This design was run with a modified .lib file in place of the original IHP SG13G2 PDK's. Gate delays, capacitances and power were changed (see the excerpt below), so these are not the results of the original IHP SG13G2. The PDK's .lef, .gds and wire RC files are unchanged.

--- config.mk ---
export PLATFORM = ihp-sg13g2
export DESIGN_NAME = fetch_stage
export DESIGN_NICKNAME = d
export VERILOG_FILES = /design/src/rtl/fetch_stage.sv
export SDC_FILE = /design/constraint.sdc
export NUM_CORES = 1
export LEC_CHECK = 0
export BUFFER_PORTS_ARGS = -buffer_cell sg13g2_buf_2
export CAP_MARGIN = 20
export CORE_MARGIN = 20
export CORE_UTILIZATION = 46
export CTS_CLUSTER_SIZE = 8
export DETAILED_ROUTE_END_ITERATION = 12
export HOLD_SLACK_MARGIN = 0.02
export LIB_FILES = /design/modified/sg13g2_stdcell_typ_1p20V_25C.lib
export PLACE_DENSITY = 0.86
export SLEW_MARGIN = 30
export SYNTH_ARGS = -nofsm -noshare
export SYNTH_HDL_FRONTEND = slang
export SYNTH_SLANG_ARGS = --single-unit
--- constraint.sdc ---
create_clock -name clk_i -period 2.3 [get_ports clk_i]
set_input_delay 0.46 -clock clk_i [delete_from_list [all_inputs] [get_ports clk_i]]
set_output_delay 0.46 -clock clk_i [all_outputs]
set_load 0.1 [all_outputs]
--- src/rtl/fetch_stage.sv ---
// Instruction-fetch stage: owns the PC, captures the returned word into IF/ID,
// honours decode stalls and execute redirects, and halts once the PC leaves
// the populated code region.
// Optional build macro FETCH_PERF_CNT_EN adds saturating fetch/stall counters.
module fetch_stage #(
   parameter logic [31:0] RESET_PC  = 32'h0000_0000,
   parameter int unsigned MEM_BYTES = 68
`ifdef FETCH_PERF_CNT_EN
   ,
   parameter int unsigned CNT_W     = 16
`endif
) (
   input  logic              clk_i,
   input  logic              reset_i,
   input  logic              stall_i,
   input  logic              redirect_i,
   input  logic [31:0]       redirect_pc_i,
   input  logic [31:0]       inst_i,
   output logic [31:0]       pc_o,
   output logic [31:0]       inst_o,
   output logic [31:0]       pc_id_o,
   output logic [31:0]       pc_plus8_o,
   output logic              valid_o,
   output logic              halted_o,
   output logic              misalign_o
`ifdef FETCH_PERF_CNT_EN
   ,
   output logic [CNT_W-1:0]  fetch_count_o,
   output logic [CNT_W-1:0]  stall_count_o
`endif
);

   // Highest address whose word is still fetched; anything above halts fetch.
   localparam logic [31:0] LAST_PC = 32'(MEM_BYTES - 4);

   typedef enum logic [1:0] {
      BOOT,
      RUN,
      HALT
   } state_e;

   state_e      state_q, state_d;
   logic [31:0] pc_q, pc_d;
   logic [31:0] inst_q, inst_d;
   logic [31:0] pc_id_q, pc_id_d;
   logic        valid_q, valid_d;
   logic        misalign_q, misalign_d;

   // Next-state and IF/ID capture decisions in redirect > stall > halt > fetch order.
   always_comb begin
      // NOTE: every signal gets a hold/default value first so no path leaves it unassigned (no latch).
      state_d    = state_q;
      pc_d       = pc_q;
      inst_d     = inst_q;
      pc_id_d    = pc_id_q;
      valid_d    = valid_q;
      misalign_d = 1'b0;
      unique case (state_q)
         BOOT: begin
            state_d = RUN;
         end
         RUN: begin
            if (redirect_i) begin
               pc_d       = redirect_pc_i & ~32'd3;
               valid_d    = 1'b0;
               misalign_d = |redirect_pc_i[1:0];
            end else if (stall_i) begin
               // Everything holds via the defaults.
            end else if (pc_q > LAST_PC) begin
               valid_d = 1'b0;
               state_d = HALT;
            end else begin
               inst_d  = inst_i;
               pc_id_d = pc_q;
               valid_d = 1'b1;
               pc_d    = pc_q + 32'd4;
            end
         end
         HALT: begin
            if (redirect_i) begin
               pc_d       = redirect_pc_i & ~32'd3;
               valid_d    = 1'b0;
               misalign_d = |redirect_pc_i[1:0];
               state_d    = RUN;
            end
         end
         default: begin
            state_d = BOOT;
         end
      endcase
   end

   // State, PC and IF/ID registers; reset discards IF/ID contents at once.
   always_ff @(posedge clk_i or posedge reset_i) begin
      if (reset_i) begin
         state_q    <= BOOT;
         pc_q       <= RESET_PC;
         inst_q     <= 32'd0;
         pc_id_q    <= 32'd0;
         valid_q    <= 1'b0;
         misalign_q <= 1'b0;
      end else begin
         // NOTE: non-blocking updates so every register samples pre-edge values.
         state_q    <= state_d;
         pc_q       <= pc_d;
         inst_q     <= inst_d;
         pc_id_q    <= pc_id_d;
         valid_q    <= valid_d;
         misalign_q <= misalign_d;
      end
   end

   assign pc_o       = pc_q;
   assign inst_o     = inst_q;
   assign pc_id_o    = pc_id_q;
   assign pc_plus8_o = pc_id_q + 32'd8;
   assign valid_o    = valid_q;
   assign halted_o   = (state_q == HALT);
   assign misalign_o = misalign_q;

`ifdef FETCH_PERF_CNT_EN
   logic             fetch_inc, stall_inc;
   logic [CNT_W-1:0] fetch_cnt_q, stall_cnt_q;

   assign fetch_inc = (state_q == RUN) && !redirect_i && !stall_i && (pc_q <= LAST_PC);
   assign stall_inc = (state_q == RUN) && !redirect_i && stall_i;

   // Saturating performance counters.
   always_ff @(posedge clk_i or posedge reset_i) begin
      if (reset_i) begin
         fetch_cnt_q <= '0;
         stall_cnt_q <= '0;
      end else begin
         if (fetch_inc && (fetch_cnt_q != '1)) fetch_cnt_q <= fetch_cnt_q + 1'b1;
         if (stall_inc && (stall_cnt_q != '1)) stall_cnt_q <= stall_cnt_q + 1'b1;
      end
   end

   assign fetch_count_o = fetch_cnt_q;
   assign stall_count_o = stall_cnt_q;
`endif

endmodule

--- ihp-sg13g2_excerpts/config.mk ---
# Some lines of ihp-sg13g2/config.mk
# A value set with ?= is a default, which the design's own settings replace.
export DONT_USE_CELLS += \
sg13g2_lgcp_1 \
sg13g2_sighold \
sg13g2_slgcp_1 \
sg13g2_dfrbp_2
export IO_PLACER_V ?= Metal2
export IO_PLACER_H ?= Metal3
export MIN_ROUTING_LAYER    ?= Metal2
export MAX_ROUTING_LAYER    ?= Metal5
--- ihp-sg13g2_excerpts/tech.lef ---
# Some lines of ihp-sg13g2/lef/sg13g2_tech.lef
LAYER Metal1
  TYPE ROUTING ;
  DIRECTION HORIZONTAL ;
  PITCH 0.42 ;
  WIDTH 0.16 ;
END Metal1
LAYER Metal2
  TYPE ROUTING ;
  DIRECTION VERTICAL ;
  PITCH 0.48 ;
  WIDTH 0.20 ;
END Metal2
LAYER Metal3
  TYPE ROUTING ;
  DIRECTION HORIZONTAL ;
  PITCH 0.42 ;
  WIDTH 0.20 ;
END Metal3
LAYER Metal4
  TYPE ROUTING ;
  DIRECTION VERTICAL ;
  PITCH 0.48 ;
  WIDTH 0.20 ;
END Metal4
LAYER Metal5
  TYPE ROUTING ;
  DIRECTION HORIZONTAL ;
  PITCH 0.42 ;
  WIDTH 0.20 ;
END Metal5
# Some lines of ihp-sg13g2/lef/sg13g2_stdcell.lef
SITE CoreSite
  CLASS CORE ;
  SIZE 0.48 BY 3.78 ;
END CoreSite
--- ihp-sg13g2_excerpts/setRC.tcl ---
# Some lines of ihp-sg13g2/setRC.tcl
# kohm/um and pF/um, for estimates until the routed wires are extracted.
set_layer_rc -layer Metal2 -resistance 2.53519E-03 -capacitance 1.69121E-04
set_layer_rc -layer Metal3 -resistance 1.54329E-03 -capacitance 1.82832E-04
set_layer_rc -layer Metal4 -resistance 6.31424E-04 -capacitance 1.66454E-04
set_layer_rc -layer Metal5 -resistance 6.84051E-04 -capacitance 8.57431E-05
set_wire_rc -signal -resistance 2.07259E-03 -capacitance 1.73072E-04
set_wire_rc -clock -resistance 2.48603E-03 -capacitance 1.44812E-04
--- ihp-sg13g2_excerpts/modified/cells.lib ---
/* modified .lib (not the original values) */
/* Excerpt of the modified library that the flow read. Cells: for some kinds of gate, the type with
   the most instances after synthesis of run 1. It also covers part of the worst setup path after
   layout of run 1. Some of that path's arcs have their delay table, with only the index points near
   the path's slews and loads. Further tables are examples, with their first few index points only.
   Other cells, attributes and tables are omitted. */
/* /design/modified/sg13g2_stdcell_typ_1p20V_25C.lib (modified) */
library (sg13g2_stdcell_typ_1p20V_25C) {
  delay_model : table_lookup;
  capacitive_load_unit (1,pf);
  leakage_power_unit : "1pW";
  time_unit : "1ns";
  voltage_unit : "1V";
  nom_voltage : 1.2;
  power_lut_template (POWER_7x7ds1) {
    variable_1 : input_transition_time;
    variable_2 : total_output_net_capacitance;
  }
  lu_table_template (TIMING_DELAY_7x7ds1) {
    variable_1 : input_net_transition;
    variable_2 : total_output_net_capacitance;
  }
  power_lut_template (passive_POWER_7x1ds1) {
    variable_1 : input_transition_time;
  }
  cell (sg13g2_a21oi_1) {
    area : 9.072;
    cell_leakage_power : 155.689;
    pin (Y) {
      direction : "output";
      function : "!((A1*A2)+B1)";
      timing () {
        related_pin : "A1";
        timing_sense : negative_unate;
        timing_type : combinational;
        cell_rise (TIMING_DELAY_7x7ds1) {
          index_1 ("0.0186, 0.0966");
          index_2 ("0.001, 0.0234, 0.039");
          values ( \
            "0.0633288, 0.241249, 0.362794", \
            "0.0980745, 0.285069, 0.407186" \
          );
        }
      }
    }
    pin (A1) {
      direction : "input";
      capacitance : 0.00268239;
    }
    pin (A2) {
      direction : "input";
      capacitance : 0.00271405;
    }
    pin (B1) {
      direction : "input";
      capacitance : 0.00256168;
    }
  }
  cell (sg13g2_and2_1) {
    area : 9.072;
    cell_leakage_power : 260.083;
    pin (X) {
      direction : "output";
      function : "(A*B)";
    }
    pin (A) {
      direction : "input";
      capacitance : 0.00216118;
    }
    pin (B) {
      direction : "input";
      capacitance : 0.0021557;
    }
  }
  cell (sg13g2_and4_2) {
    area : 16.3296;
    pin (X) {
      direction : "output";
      function : "(A*B*C*D)";
      timing () {
        related_pin : "A";
        timing_sense : positive_unate;
        timing_type : combinational;
        cell_rise (TIMING_DELAY_7x7ds1) {
          index_1 ("0.0966, 0.174, 0.3294");
          index_2 ("0.001, 0.0468");
          values ( \
            "0.231721, 0.364355", \
            "0.26935, 0.403002", \
            "0.32844, 0.465894" \
          );
        }
      }
    }
    pin (A) {
      direction : "input";
      capacitance : 0.00201762;
    }
    pin (B) {
      direction : "input";
      capacitance : 0.00211869;
    }
    pin (C) {
      direction : "input";
      capacitance : 0.00211683;
    }
    pin (D) {
      direction : "input";
      capacitance : 0.00212254;
    }
  }
  cell (sg13g2_buf_1) {
    area : 7.2576;
    cell_leakage_power : 124.658;
    pin (X) {
      direction : "output";
      function : "A";
    }
    pin (A) {
      direction : "input";
      capacitance : 0.00196915;
    }
  }
  cell (sg13g2_buf_8) {
    area : 23.5872;
    pin (X) {
      direction : "output";
      function : "A";
      timing () {
        related_pin : "A";
        timing_sense : positive_unate;
        timing_type : combinational;
        cell_rise (TIMING_DELAY_7x7ds1) {
          index_1 ("0.0966, 0.174");
          index_2 ("0.001, 0.1872, 0.312");
          values ( \
            "0.155506, 0.278374, 0.350946", \
            "0.196338, 0.322465, 0.394881" \
          );
        }
      }
    }
    pin (A) {
      direction : "input";
      capacitance : 0.00745223;
    }
  }
  cell (sg13g2_dfrbpq_1) {
    area : 48.9888;
    cell_leakage_power : 918.929;
    pin (Q) {
      direction : "output";
      function : "IQ";
      timing () {
        related_pin : "CLK";
        timing_sense : non_unate;
        timing_type : rising_edge;
        cell_rise (TIMING_DELAY_7x7ds1) {
          index_1 ("0.0186, 0.0966, 0.174");
          index_2 ("0.001, 0.0234");
          values ( \
            "0.157875, 0.223772", \
            "0.195822, 0.262299", \
            "0.221748, 0.288102" \
          );
        }
      }
    }
    pin (CLK) {
      direction : "input";
      capacitance : 0.00285277;
      internal_power () {
        rise_power (passive_POWER_7x1ds1) {
          index_1 ("0.0186, 0.0966");
          values ( \
            "0.00806416, 0.00778216" \
          );
        }
      }
    }
    pin (D) {
      direction : "input";
      capacitance : 0.00146221;
    }
    pin (RESET_B) {
      direction : "input";
      capacitance : 0.00523926;
    }
    ff (IQ,IQN) {
      clear : "RESET_B'";
      clocked_on : "CLK";
      next_state : "D";
    }
  }
  cell (sg13g2_inv_1) {
    area : 5.4432;
    cell_leakage_power : 98.285;
    pin (Y) {
      direction : "output";
      function : "!(A)";
      timing () {
        related_pin : "A";
        timing_sense : negative_unate;
        timing_type : combinational;
        cell_rise (TIMING_DELAY_7x7ds1) {
          index_1 ("0.0186, 0.0966");
          index_2 ("0.001, 0.0234");
          values ( \
            "0.0193308, 0.0798031", \
            "0.0374434, 0.119736" \
          );
        }
      }
    }
    pin (A) {
      direction : "input";
      capacitance : 0.00252336;
    }
  }
  cell (sg13g2_mux2_1) {
    area : 18.144;
    cell_leakage_power : 320.241;
    pin (X) {
      direction : "output";
      function : "(!S*A0)+(S*A1)";
      timing () {
        related_pin : "A0";
        timing_sense : positive_unate;
        timing_type : combinational;
        cell_rise (TIMING_DELAY_7x7ds1) {
          index_1 ("0.0186, 0.0966");
          index_2 ("0.001, 0.0234, 0.039");
          values ( \
            "0.0793178, 0.150218, 0.194784", \
            "0.114972, 0.186207, 0.23087" \
          );
        }
      }
      internal_power () {
        related_pin : "S";
        rise_power (POWER_7x7ds1) {
          index_1 ("0.0186, 0.0966");
          index_2 ("0.001, 0.0234");
          values ( \
            "0.00535529, 0.00557985", \
            "0.0053014, 0.00551457" \
          );
        }
      }
    }
    pin (A0) {
      direction : "input";
      capacitance : 0.00250249;
    }
    pin (A1) {
      direction : "input";
      capacitance : 0.00259615;
    }
    pin (S) {
      direction : "input";
      capacitance : 0.00454528;
    }
  }
  cell (sg13g2_nand3_1) {
    area : 9.072;
    cell_leakage_power : 204.884;
    pin (Y) {
      direction : "output";
      function : "!(A*B*C)";
      timing () {
        related_pin : "A";
        timing_sense : negative_unate;
        timing_type : combinational;
        cell_fall (TIMING_DELAY_7x7ds1) {
          index_1 ("0.0186, 0.0966, 0.174");
          index_2 ("0.001, 0.0234");
          values ( \
            "0.071166, 0.291994", \
            "0.112461, 0.351671", \
            "0.138726, 0.408773" \
          );
        }
      }
    }
    pin (A) {
      direction : "input";
      capacitance : 0.00299496;
    }
    pin (B) {
      direction : "input";
      capacitance : 0.00312987;
    }
    pin (C) {
      direction : "input";
      capacitance : 0.00309834;
    }
  }
  cell (sg13g2_nand4_1) {
    area : 10.8864;
    pin (Y) {
      direction : "output";
      function : "!(A*B*C*D)";
      timing () {
        related_pin : "B";
        timing_sense : negative_unate;
        timing_type : combinational;
        cell_fall (TIMING_DELAY_7x7ds1) {
          index_1 ("0.0186, 0.0966");
          index_2 ("0.001, 0.0234, 0.039");
          values ( \
            "0.115382, 0.403701, 0.601882", \
            "0.157309, 0.455585, 0.654738" \
          );
        }
      }
    }
    pin (A) {
      direction : "input";
      capacitance : 0.00298587;
    }
    pin (B) {
      direction : "input";
      capacitance : 0.00313075;
    }
    pin (C) {
      direction : "input";
      capacitance : 0.00315023;
    }
    pin (D) {
      direction : "input";
      capacitance : 0.00311931;
    }
  }
  cell (sg13g2_nor2_1) {
    area : 7.2576;
    cell_leakage_power : 91.2159;
    pin (Y) {
      direction : "output";
      function : "!(A+B)";
    }
    pin (A) {
      direction : "input";
      capacitance : 0.0022197;
    }
    pin (B) {
      direction : "input";
      capacitance : 0.00213091;
    }
  }
  cell (sg13g2_nor4_2) {
    area : 21.7728;
    pin (Y) {
      direction : "output";
      function : "!(A+B+C+D)";
      timing () {
        related_pin : "B";
        timing_sense : negative_unate;
        timing_type : combinational;
        cell_rise (TIMING_DELAY_7x7ds1) {
          index_1 ("0.0966, 0.174, 0.3294");
          index_2 ("0.001, 0.0468");
          values ( \
            "0.125183, 0.387513", \
            "0.14087, 0.407685", \
            "0.162483, 0.445937" \
          );
        }
      }
    }
    pin (A) {
      direction : "input";
      capacitance : 0.00420398;
    }
    pin (B) {
      direction : "input";
      capacitance : 0.00417353;
    }
    pin (C) {
      direction : "input";
      capacitance : 0.0041406;
    }
    pin (D) {
      direction : "input";
      capacitance : 0.0040398;
    }
  }
  cell (sg13g2_o21ai_1) {
    area : 9.072;
    cell_leakage_power : 139.304;
    pin (Y) {
      direction : "output";
      function : "!((A1+A2)*B1)";
      timing () {
        related_pin : "A1";
        timing_sense : negative_unate;
        timing_type : combinational;
        cell_rise (TIMING_DELAY_7x7ds1) {
          index_1 ("0.0186, 0.0966, 0.174");
          index_2 ("0.001, 0.0234");
          values ( \
            "0.0608258, 0.203501", \
            "0.086767, 0.232989", \
            "0.103634, 0.258226" \
          );
        }
      }
      internal_power () {
        related_pin : "B1";
        rise_power (POWER_7x7ds1) {
          index_1 ("0.0186, 0.0966, 0.174");
          index_2 ("0.001, 0.0234, 0.039");
          values ( \
            "0.00141543, 0.00184466, 0.00183829", \
            "0.00128725, 0.0016474, 0.00167997", \
            "0.00141118, 0.0015265, 0.00164046" \
          );
        }
      }
    }
    pin (A1) {
      direction : "input";
      capacitance : 0.00296696;
    }
    pin (A2) {
      direction : "input";
      capacitance : 0.00293973;
    }
    pin (B1) {
      direction : "input";
      capacitance : 0.00282447;
    }
  }
  cell (sg13g2_or2_1) {
    area : 9.072;
    cell_leakage_power : 247.024;
    pin (X) {
      direction : "output";
      function : "(A+B)";
      timing () {
        related_pin : "A";
        timing_sense : positive_unate;
        timing_type : combinational;
        cell_rise (TIMING_DELAY_7x7ds1) {
          index_1 ("0.0186, 0.0966");
          index_2 ("0.001, 0.0234, 0.039");
          values ( \
            "0.0518574, 0.112554, 0.152512", \
            "0.086048, 0.147226, 0.187233" \
          );
        }
      }
    }
    pin (A) {
      direction : "input";
      capacitance : 0.00187625;
    }
    pin (B) {
      direction : "input";
      capacitance : 0.00174581;
    }
  }
  cell (sg13g2_tielo) {
    area : 7.2576;
    cell_leakage_power : 116.274;
    pin (L_LO) {
      direction : "output";
      function : "0";
    }
  }
  cell (sg13g2_xnor2_1) {
    area : 14.5152;
    cell_leakage_power : 286.307;
    pin (Y) {
      direction : "output";
      function : "!(A^B)";
      timing () {
        related_pin : "B";
        timing_sense : non_unate;
        timing_type : combinational;
        cell_rise (TIMING_DELAY_7x7ds1) {
          index_1 ("0.0966, 0.174, 0.3294");
          index_2 ("0.001, 0.0234, 0.039");
          values ( \
            "0.0746847, 0.214061, 0.303471", \
            "0.0922552, 0.247992, 0.338361", \
            "0.116036, 0.307393, 0.406104" \
          );
        }
      }
    }
    pin (A) {
      direction : "input";
      capacitance : 0.00573423;
    }
    pin (B) {
      direction : "input";
      capacitance : 0.00519008;
    }
  }
}
# results with the modified .lib
Word level (Yosys, flattened, before mapping)
Cells that the tools add are included.
- flip-flop bits (word level): 100
- bits of input ports: 68
- output and inout bits: 131
- logic and storage cells: 45
- add/subtract/negate cells: 2
- $lt $le $gt $ge: 1
- equal/unequal tests: 8
- mux-type cells: 17
- bitwise operators: 3
- reductions and logical operators: 8
- operators by type and width (operator ; number):
    $mux W32 ; 4
    $pmux W32 S2 ; 1
    $add A32 B3 Y32 const B ; 1
    $add A32 B4 Y32 const B ; 1
    $gt A32 B7 Y1 const B ; 1
    $reduce_and A4 Y1 ; 3
    $mux W2 ; 4
    $ne A2 B2 Y1 const B ; 4
    $mux W1 ; 6
    $ne A3 B3 Y1 const B ; 2
    $pmux W2 S3 ; 1
    $reduce_or A2 Y1 ; 2
    $not A1 Y1 ; 3
    $reduce_and A3 Y1 ; 1
    $eq A2 B1 Y1 const B ; 1
    $eq A2 B2 Y1 const B ; 1
    $logic_not A2 Y1 ; 1
    $pmux W1 S2 ; 1
    $reduce_bool A2 Y1 ; 1

Depth between registers and ports, before layout
Gate-level depths: netlist of run 1.
- depth after elaboration: 5
- depth in mapped cells: 9
- mapped depth without buffers: 6

Worst setup path before layout of run 1
Ideal clock, no wire load.
- path kind: flip-flop to output port
- start: reg pc_id_q[3] (netlist: pc_id_o[3])
- end: out pc_plus8_o[27]
- data arrival time: 2.618 ns
- data required time: 1.840 ns
- setup slack: -0.778 ns
- cell stages (with the launch flop): 8
- path buffers: 2
- cells stage by stage: dfrbpq_1 -> buf_8 -> nand4_1 -> nor4_2 -> and2_1 -> buf_8 -> nand4_1 -> xnor2_1
- cells in the longest elaborated chain, start to end: 1
- ends and longest elaborated chain (what ; RTL line ; source):
    start, declared ; 45 ; logic [31:0] pc_id_q, pc_id_d;
    start signal, assigned ; 107 ; pc_id_q <= pc_id_d;
    $add A32 B4 Y32 ; 116 ; assign pc_plus8_o = pc_id_q + 32'd8;
    end, declared ; 22 ; output logic [31:0] pc_plus8_o,
Every way passes these cells.

Worst setup path in the final report of run 1
- start: reg pc_id_q[10] (netlist: pc_id_o[10])
- end: out pc_plus8_o[31]
Same word-level chain as after synthesis.

The excerpt's cells in the synthesized netlist of run 1
- instances and area (cell ; number ; total area (sq um)):
    dfrbpq_1 ; 96 ; 4702.9
    mux2_1 ; 40 ; 725.8
    o21ai_1 ; 33 ; 299.4
    nand3_1 ; 30 ; 272.2
    and2_1 ; 27 ; 244.9
    inv_1 ; 24 ; 130.6
    nor2_1 ; 23 ; 166.9
    xnor2_1 ; 20 ; 290.3
    buf_1 ; 17 ; 123.4
    a21oi_1 ; 14 ; 127.0
    buf_8 ; 13 ; 306.6
    nand4_1 ; 13 ; 141.5
    or2_1 ; 4 ; 36.3
    nor4_2 ; 2 ; 43.5
    tielo ; 1 ; 7.3
    types not in the excerpt (18) ; 106 ; 1130.1
    total ; 463 ; 8748.7

Slew, load and delay along the final worst setup path of run 1
Loads are pin plus wire capacitance. Wire resistance can move a delay away from a plain table lookup.
- path kind: flip-flop to output port
- launch clock arrival: 0.5548 ns
- arcs (cell ; timing arc ; edges ; input wire delay (ns) ; input slew (ns) ; load capacitance (pF) ; arc delay (ns) ; output arrival (ns)):
    dfrbpq_1 ; CLK -> Q ; rise -> rise ; 0.0000 ; 0.0632 ; 0.0192 ; 0.2333 ; 0.7881
    nand4_1 ; B -> Y ; rise -> fall ; 0.0001 ; 0.0864 ; 0.0084 ; 0.2500 ; 1.0382
    nor4_2 ; B -> Y ; fall -> rise ; 0.0001 ; 0.2077 ; 0.0140 ; 0.2224 ; 1.2607
    and4_2 ; A -> X ; rise -> rise ; 0.0002 ; 0.1859 ; 0.0174 ; 0.3218 ; 1.5828
    nand3_1 ; A -> Y ; rise -> fall ; 0.0002 ; 0.0939 ; 0.0058 ; 0.1616 ; 1.7446
    xnor2_1 ; B -> Y ; fall -> rise ; 0.0000 ; 0.1300 ; 0.0150 ; 0.1738 ; 1.9185
    buf_8 ; A -> X ; rise -> rise ; 0.0003 ; 0.1575 ; 0.1088 ; 0.2586 ; 2.1774
- data arrival time: 2.1800 ns
- data required time: 1.8400 ns
- setup slack: -0.3400 ns

# results with the modified .lib
==> flow_summary.json, run 1 <==
{
  "status": "complete, but fails checks",
  "failed_checks": "max-fanout violations, negative setup slack",
  "number_of_max_fanout_violations_in_the_final_report": 1,
  "hold_path_depth": 3,
  "vias": 4248,
  "buffer_cell_driving_the_clock_tree_root": "sg13g2_buf_4",
  "final.setup.tns_ns": -4.569,
  "synth.top_cells.by_area": "sg13g2_dfrbpq_1 54%, sg13g2_mux2_1 8.3%, sg13g2_buf_8 3.5%, sg13g2_o21ai_1 3.4%, sg13g2_xnor2_1 3.3%",
  "intPower_mw": 2.397,
  "post-route-min-period_ns": 2.640,
  "timing.max_slew.rel_slack": 0.8399,
  "netlist_area_mm2": 0.008749,
  "gr-usage-all-layers": 0.08966,
  "timing.critical_path.fanout_max": 4,
  "die-width_um": 177.9,
  "yosys.cell_types.count": 33,
  "reg2regPathDepth": 7,
  "hpwl_mm": 17.23,
  "placed_cell_area_mm2": 0.01037,
  "maximum_number_of_pins_on_one_net_before_global_route_repair": 17,
  "final_core_util": 0.6197,
  "clock-skew-final_ns": 0.008339,
  "fin_cells": 703,
  "path_clk_slew_ns": 0.06,
  "drt_first_iter_violations": 284,
  "rsz0062_at_grt": "yes",
  "avgViaCountPerCell": 6.043,
  "min_path_type": "in2reg",
  "finalCritPeriodShare": 1.148,
  "final_max_slew_viol_count": 0,
  "final_layout_size_suffix_gt1_frac": 0.3329,
  "htree_num_levels": 4,
  "finalWorstSetupSlack_ns": -0.3400,
  "numPlacedInstances": 676,
  "maxCapViolations": 0,
  "path_class": "reg2out",
  "cts_sinks": 96,
  "grt_overflow": 0,
  "io-pin-count": 199,
  "hold_violations": 0,
  "crit_slowest_cell": "sg13g2_and4_2",
  "power_density_mw_per_mm2": 315.8,
  "ys_dominant_reg_cell": "sg13g2_dfrbpq_1",
  "grt_first_pass_wirelength_mm": 31.66,
  "seqPwrFrac": 0.521,
  "synth.top_cell.area_share": 0.5376,
  "initial_core_util": 0.4817,
  "floorplan.tapcells": 0,
  "worst_skew_pair.late_latency_ns": 0.56,
  "tightestPinTransition_ns": 0.4015,
  "cts-buffers-inserted": 17,
  "vias_in_the_first_global_route": 4393,
  "ir_drop_mv": 3.923,
  "drt_pre_antenna_iters": 4,
  "dpl_worst_slack_ns": -0.05106,
  "setup.worst_path.start_class": "flop",
  "drt_wl_total_mm": 21.56,
  "clock_power_share": 0.242,
  "ys_top_cells_by_count": "96 x sg13g2_dfrbpq_1, 40 x sg13g2_mux2_1, 33 x sg13g2_o21ai_1",
  "remaining_drc_errors": 0,
  "switchingPower_mw": 1.157,
  "critical_path.endpoint_type": "output port",
  "yosys_warnings": 1,
  "fin_nets": 773,
  "core_area_mm2": 0.01816,
  "synth_cells": 463,
  "synth-seq-area-share": 0.5376,
  "yosysMostFrequentCell": "sg13g2_dfrbpq_1",
  "crit_path_cell_trace": "nand4_1, nor4_2, and4_2, nand3_1, xnor2_1, buf_8",
  "ctsHoldBuffers": 0,
  "floorplan.rows": 35,
  "die-area_mm2": 0.03165,
  "clock_tree.buffer_depth": 2,
  "globalplace.congestion": 0.5965,
  "cp_slowest_stage_delay_ns": 0.32,
  "netSwitchingFraction": 0.3254,
  "critical_path_arrival_ns": 2.18,
  "cts_tree": "done",
  "synth_top_cell_by_area": "sg13g2_dfrbpq_1",
  "maxClockFrequency_ghz": 0.3788,
  "combinationalPowerShare": 0.238,
  "drt-wirelength-per-cell_um": 30.67,
  "design_area_mm2": 0.01125,
  "power_leakage_nw": 960.8,
  "cp.required_ns": 1.84,
  "synthesis.area_per_instance_um2": 18.90,
  "port_buffers": 192,
  "number_of_antenna_violations_at_the_first_check_in_global_routing": 0,
  "area_growth_syn_to_layout_pct": 28.64,
  "final_ant_viol_nets": 0,
  "report.final.setup_viol": 22,
  "postSynthRegisterBits": 96,
  "antenna_cells_inserted": 0,
  "chipHeight_um": 177.9
}
## metrics by stage
stage | total power, mW | hold WS (ns)
3_5_place_dp | 2.720 | 0.3115
6_report | 3.555 | 0.09542
4_1_cts | 3.573 | 0.07677
3_3_place_gp | 2.696 | 0.3118
2_1_floorplan | 2.552 | 0.3904
5_1_grt | 3.686 | 0.04597
## sequential cells by signal (all words and copies together) (netlist names)
signal,flops
valid_o,1
pc_o,30
pc_id_o,30
misalign_o,1
inst_o,32
state_q,2
## worst max-delay path: cells and delay by family, from the launching register on
| kind | cells | cell delay (ns) |
|---|---|---|
| buffers and inverters | 1 | 0.26 |
| xor gates and xnor gates | 1 | 0.17 |
| and+or+nand+nor | 4 | 0.95 |
| DFF | 1 | 0.23 |
## cell usage in the layout, fill, tap and decap left out, drive strengths merged
cell type and instances:
a21o 7, a21oi 14, a221oi 3, a22oi 8, and2 27, and3 4, and4 3, buf 278
dfrbpq 96, inv 25, mux2 41, nand2 24, nand2b 10, nand3 30, nand3b 1, nand4 13
nor2 24, nor2b 3, nor3 11, nor4 10, o21ai 33, or2 4, tielo 6, xnor2 20
xor2 8
## per-layer routing
layer	track usage	routed length, µm	up-vias
Metal1	-	-	2133
Metal2	0.2158	10910	1989
Metal3	0.1496	10190	124
Metal4	0.0005775	461	2
Metal5	0	2	-
## worst paths after layout
kind | start | slack, ns | endpoint
max | pc_id_o[10]$_DFFE_PP0P_ | -0.34 | pc_plus8_o[31]
max in group asynchronous | reset_i | 1.25 | pc_id_o[15]$_DFFE_PP0P_
min reg2reg | inst_o[24]$_DFFE_PP0P_ | 0.33 | inst_o[24]$_DFFE_PP0P_
min | redirect_pc_i[1] | 0.1 | misalign_o$_DFF_PP0_
min in group asynchronous | reset_i | 0.51 | pc_id_o[4]$_DFFE_PP0P_
max reg2reg | pc_o[25]$_DFFE_PP0P_ | 0.32 | pc_id_o[12]$_DFFE_PP0P_
## power by group through the flow
| stage | Combinational, mW | Sequential (mW) | Clock (mW) |
|---|---|---|---|
| 3_3_place_gp | 0.821 | 1.87 | 0 |
| 2_1_floorplan | 0.297 | 2.26 | 0 |
| 3_5_place_dp | 0.839 | 1.88 | 0 |
| 5_1_grt | 0.886 | 1.86 | 0.935 |
| 4_1_cts | 0.840 | 1.85 | 0.885 |
| 6_report | 0.844 | 1.85 | 0.859 |
## cell type report
| cell class | instances | area, µm² |
|---|---|---|
| sequential | 96 | 4705 |
| multi-input combinational | 298 | 3337 |
| fill | 897 | 6907 |
| inverter | 25 | 137.9 |
| clock buffer | 17 | 391.9 |
| timing repair buffer | 261 | 2640 |
| tie | 6 | 43.55 |
## cells by family (layout without fill, tap and decap cells)
family / count (synthesis) / in the layout / synth area share
flops: 96 / 96 / 0.5376
buf+inv: 68 / 303 / 0.08399
other cells: 1 / 6 / 0.0008296
xor+xnor: 28 / 28 / 0.04646
simple gates: 164 / 164 / 0.1721
compound gates: 65 / 65 / 0.07380
mux: 41 / 41 / 0.08524
## timing repair
action	4_1_cts	5_1_grt
pin swaps	17	11
endpoints found under the hold margin	0	0
endpoints found under the setup margin	24	26
setup buffers	10	5
gates resized for setup	59	7
(Power assumes the default switching activity.)
==> run 2: changes to the inputs <==
- PLACE_DENSITY: 0.86 -> not set
- PLACE_DENSITY_LB_ADDON: not set -> 0.3
# results with the modified .lib
==> flow_summary.json, run 2 (synthesized netlist as in run 1, its figures left out) <==
{
  "max_ffs_per_register": 32,
  "fin_nets": 771,
  "antenna_cells_inserted": 0,
  "cts_sinks": 96,
  "finalHoldWorstSlack_ns": 0.1049,
  "drt_wl_total_mm": 20.79,
  "vias": 4026,
  "timing.max_slew.rel_slack": 0.8418,
  "cts_tree": "done",
  "worst_skew_pair.late_latency_ns": 0.56,
  "cp_slowest_stage_delay_ns": 0.31,
  "floorplan.tapcells": 0,
  "fin_cells": 701,
  "clock-skew-final_ns": 0.006836,
  "reg2regPathDepth": 7,
  "grt_overflow": 0,
  "maxCapViolations": 0,
  "remaining_drc_errors": 0,
  "numPlacedInstances": 677,
  "final_common_cell": "sg13g2_buf_2",
  "buffer_cell_driving_the_clock_tree_root": "sg13g2_buf_4",
  "worstPathBufferInverterCount": 2,
  "critical_path_arrival_ns": 2.22,
  "number_of_max_fanout_violations_in_the_final_report": 1,
  "tightestPinTransition_ns": 0.3967,
  "rsz0062_at_grt": "yes",
  "drt-wirelength-per-cell_um": 29.65,
  "crit_slowest_cell": "sg13g2_nand4_1",
  "htree_num_levels": 4,
  "clock_tree.buffer_depth": 2,
  "hpwl_mm": 16.73,
  "globalplace.congestion": 0.5792,
  "chipHeight_um": 177.9,
  "r2r_slack_ns": 0.27,
  "floorplan.rows": 35,
  "port_buffers": 192,
  "final_core_util": 0.6181,
  "drt_pre_antenna_iters": 4,
  "holdPathEnd": "misalign_o$_DFF_PP0_",
  "final_max_slew_viol_count": 0,
  "path_class": "reg2out",
  "layout.cells.most_common_list": "180 x sg13g2_buf_2, 95 x sg13g2_dfrbpq_1, 53 x sg13g2_buf_1",
  "ir_drop_mv": 4.262,
  "power_density_mw_per_mm2": 316.7,
  "area_growth_syn_to_layout_pct": 28.31,
  "final_ant_viol_nets": 0,
  "min_path_type": "in2reg",
  "failed_checks": "max-fanout violations, negative setup slack",
  "worst_hold_start": "redirect_pc_i[1]",
  "finalCritPeriodShare": 1.164,
  "finalWorstSetupSlack_ns": -0.3767,
  "die-width_um": 177.9,
  "grt_first_pass_wirelength_mm": 30.41,
  "gr-usage-all-layers": 0.08566,
  "path_clk_slew_ns": 0.07,
  "worstReg2RegStart": "pc_o[19]$_DFFE_PP0P_",
  "power_leakage_nw": 963.9,
  "drt_first_iter_violations": 151,
  "vias_in_the_first_global_route": 4243,
  "timing.critical_path.fanout_max": 5,
  "maxClockFrequency_ghz": 0.3736,
  "critPathTopFamily": "simple AND/OR/NAND/NOR gates",
  "cts-buffers-inserted": 17,
  "hold_path_depth": 3,
  "status": "complete, but fails checks",
  "final_layout_size_suffix_gt1_frac": 0.3381,
  "die-area_mm2": 0.03165,
  "cp.required_ns": 1.84,
  "hold_violations": 0,
  "maximum_number_of_pins_on_one_net_before_global_route_repair": 17,
  "avgViaCountPerCell": 5.743,
  "initial_core_util": 0.4817,
  "post-route-min-period_ns": 2.677,
  "core_area_mm2": 0.01816,
  "report.final.setup_viol": 24,
  "crit_path_cell_trace": "nand4_1, nor4_2, and2_2, buf_1, nand2_2, xnor2_1, buf_8",
  "io-pin-count": 199,
  "number_of_antenna_violations_at_the_first_check_in_global_routing": 0,
  "timing.rr.end": "pc_id_o[30]$_DFFE_PP0P_",
  "critical_path.endpoint_type": "output port",
  "setup.worst_path.start_class": "flop"
}
## run 2: repair_timing
item / CTS / global route
hold buffers: 0 / 0
setup buffers: 3 / 5
endpoints found under the setup margin: 25 / 26
pin swaps: 15 / 10
gates resized for setup: 49 / 11
## run 2: worst max-delay path by stage
| stage | from | to | slack, ns | depth (start not counted) |
|---|---|---|---|---|
| 2_1_floorplan | pc_id_o[4]$_DFFE_PP0P_ | pc_plus8_o[27] | -0.74 | 7 |
| 3_3_place_gp | pc_id_o[4]$_DFFE_PP0P_ | pc_plus8_o[31] | 0.03 | 6 |
| 3_5_place_dp | pc_id_o[4]$_DFFE_PP0P_ | pc_plus8_o[31] | -0.04 | 6 |
| 4_1_cts | pc_id_o[5]$_DFFE_PP0P_ | pc_plus8_o[31] | -0.40 | 7 |
| 5_1_grt | pc_id_o[10]$_DFFE_PP0P_ | pc_plus8_o[25] | -0.60 | 7 |
| 6_report | pc_id_o[10]$_DFFE_PP0P_ | pc_plus8_o[25] | -0.38 | 7 |
## run 2: power by group
part | total, mW | switching (mW) | internal, mW
sequential | 1.84 | 0.106 | 1.74
clock | 0.863 | 0.386 | 0.476
combinational | 0.847 | 0.662 | 0.185
## run 2: worst reg2reg max path, stage by stage (launching register included)
cell and delay [ns]:
sg13g2_dfrbpq_1 0.24, sg13g2_nor4_1 0.18, sg13g2_nand3_1 0.37, sg13g2_nor2_2 0.14
sg13g2_nand2_2 0.27, sg13g2_buf_2 0.34, sg13g2_buf_1 0.24, sg13g2_and2_1 0.15
## run 2: final cells by class
type | instances | area, µm²
clock buffer | 17 | 391.9
fill | 895 | 6936
inverter | 25 | 137.9
multi-input combinational | 298 | 3326
sequential | 96 | 4705
tie | 6 | 43.55
timing repair buffer | 259 | 2622
## run 2: through the flow
stage / setup slack [ns] / TNS (ns) / total power [mW] / area [µm²]
final: -0.3767 / -5.728 / 3.555 / 11230
after global routing: -0.6040 / -10.54 / 3.685 / 11230
after CTS: -0.4028 / -5.677 / 3.576 / 11130
after detailed placement: -0.03797 / -0.06789 / 2.721 / 10390
after global placement: 0.02539 / 0 / 2.703 / 10390
after floorplan: -0.7415 / -9.396 / 2.552 / 8789
## run 2: layer usage
layer / up-vias / GRT usage / share of wire / wire length, µm
Metal1: 2124 / - / - / -
Metal2: 1855 / 0.2054 / 0.51 / 10700
Metal3: 47 / 0.1439 / 0.47 / 9840
Metal4: 0 / 0 / 0.012 / 241
Metal5: - / 0 / 0 / 0
==> run 3: changes to the inputs <==
- TNS_END_PERCENT: not set -> 10
# results with the modified .lib
==> flow_summary.json, run 3 (synthesized netlist as in run 1, its figures left out) <==
{
  "status": "complete, but fails checks",
  "failed_checks": "max-fanout violations, negative setup slack",
  "finalHoldWorstSlack_ns": 0.08053,
  "finalCritPeriodShare": 1.169,
  "cts_tree": "done",
  "initial_core_util": 0.4817,
  "vias_in_the_first_global_route": 4203,
  "critical_path.endpoint_type": "output port",
  "ctsHoldBuffers": 0,
  "die-width_um": 177.9,
  "number_of_max_fanout_violations_in_the_final_report": 1,
  "area_occupied_by_multi_input_gates_mm2": 0.003309,
  "io-pin-count": 199,
  "finalWorstSetupSlack_ns": -0.3891,
  "clock-skew-final_ns": 0.005092,
  "min_path_type": "in2reg",
  "cp.required_ns": 1.84,
  "final_core_util": 0.6130,
  "maxClockFrequency_ghz": 0.3719,
  "die-area_mm2": 0.03165,
  "post-route-min-period_ns": 2.689,
  "tightestPinTransition_ns": 0.4408,
  "crit_slowest_cell": "sg13g2_nand4_1",
  "cp_slowest_stage_delay_ns": 0.28,
  "clock_tree.buffer_depth": 2,
  "htree_num_levels": 4,
  "setup.worst_path.start_class": "flop",
  "power_density_mw_per_mm2": 318.5,
  "crit_path_cell_trace": "nand4_1, nor4_2, buf_2, nand2_1, xnor2_1, buf_8",
  "core_area_mm2": 0.01816,
  "final_max_slew_viol_count": 0,
  "path_clk_slew_ns": 0.07,
  "timing.critical_path.fanout_max": 4,
  "cts_sinks": 96,
  "drt_pre_antenna_iters": 4,
  "vias": 4038,
  "buffer_cell_driving_the_clock_tree_root": "sg13g2_buf_4",
  "final_layout_size_suffix_gt1_frac": 0.3194,
  "hold_violations": 0,
  "grt_overflow": 0,
  "final_common_cell": "sg13g2_buf_2",
  "ir_drop_mv": 5.051,
  "cts-buffers-inserted": 17,
  "num-fill-cells": 933,
  "number_of_antenna_violations_at_the_first_check_in_global_routing": 0,
  "critical_path_arrival_ns": 2.23,
  "layout.cells.most_common_list": "170 x sg13g2_buf_2, 96 x sg13g2_dfrbpq_1, 54 x sg13g2_buf_1",
  "globalplace.congestion": 0.5615,
  "hpwl_mm": 16.83,
  "max_ffs_per_register": 32,
  "worst_skew_pair.late_latency_ns": 0.58,
  "gr-usage-all-layers": 0.08796,
  "drt_first_iter_violations": 185,
  "maxCapViolations": 0,
  "avgViaCountPerCell": 5.835,
  "path_class": "reg2out",
  "final_ant_viol_nets": 0,
  "fin_total_pwr_mw": 3.546,
  "ff_latch_area_mm2": 0.004703,
  "antenna_cells_inserted": 0,
  "drt-wirelength-per-cell_um": 30.26,
  "fin_nets": 762,
  "grt_first_pass_wirelength_mm": 30.93,
  "floorplan.rows": 35,
  "power_leakage_nw": 964.2,
  "remaining_drc_errors": 0,
  "chipHeight_um": 177.9,
  "area_growth_syn_to_layout_pct": 27.25,
  "drt_wl_total_mm": 20.94,
  "port_buffers": 192,
  "report.final.setup_viol": 23,
  "timing.max_slew.rel_slack": 0.8242,
  "floorplan.tapcells": 0,
  "rsz0062_at_grt": "yes",
  "maximum_number_of_pins_on_one_net_before_global_route_repair": 17
}
run 3: critical path: cells and delay by family, from the launching register on:
| family | cells | cell delay, ns |
|---|---|---|
| and+or+nand+nor | 3 | 0.68 |
| buffers and inverters | 2 | 0.53 |
| DFF | 1 | 0.25 |
| xor gates and xnor gates | 1 | 0.19 |
run 3: where the power goes:
part | switching, mW | internal [mW]
Clock | 0.389 | 0.478
Sequential | 0.104 | 1.74
Combinational | 0.655 | 0.182
Total | 1.15 | 2.40
run 3: worst paths after layout:
check | from | to | slack [ns] | depth (start not counted)
hold reg to reg | pc_o[22]$_DFFE_PP0P_ | pc_o[22]$_DFFE_PP0P_ | 0.32 | 2
hold / removal | redirect_pc_i[1] | misalign_o$_DFF_PP0_ | 0.08 | 3
setup / recovery | pc_id_o[10]$_DFFE_PP0P_ | pc_plus8_o[18] | -0.39 | 6
min in group asynchronous | reset_i | pc_id_o[2]$_DFFE_PP0P_ | 0.50 | 3
setup reg to reg | pc_o[4]$_DFFE_PP0P_ | pc_o[25]$_DFFE_PP0P_ | 0.27 | 5
max in group asynchronous | reset_i | pc_id_o[12]$_DFFE_PP0P_ | 1.22 | 4
run 3: final cells by class:
| class | instances | area share |
|---|---|---|
| Multi-Input combinational cell | 298 | 0.2973 |
| Clock buffer | 17 | 0.03520 |
| Sequential cell | 96 | 0.4224 |
| Tie cell | 6 | 0.003911 |
| Timing Repair Buffer | 250 | 0.2288 |
| Inverter | 25 | 0.01239 |
run 3: what timing repair did:
item / 4_1_cts / 5_1_grt
setup endpoints to repair: 25 / 26
pin swaps: 12 / 3
setup buffers: 1 / 0
gates resized for setup: 54 / 2
run 3: metal layers:
layer	vias up	wire length [µm]	GRT usage
Metal1	2114	-	-
Metal2	1838	10960	0.2203
Metal3	82	9604	0.1406
Metal4	4	365	0
Metal5	-	5	0
run 3: per-stage QoR:
stage / instances / setup TNS, ns / cell area (µm²) / worst slack, ns
floorplan: 468 / -9.482 / 8785 / -0.7432
global placement: 674 / 0 / 10350 / 0.1203
detailed placement: 674 / 0 / 10350 / 0.08901
CTS: 692 / -5.289 / 11120 / -0.3467
global route: 692 / -9.764 / 11130 / -0.5720
finish: 692 / -5.163 / 11130 / -0.3891
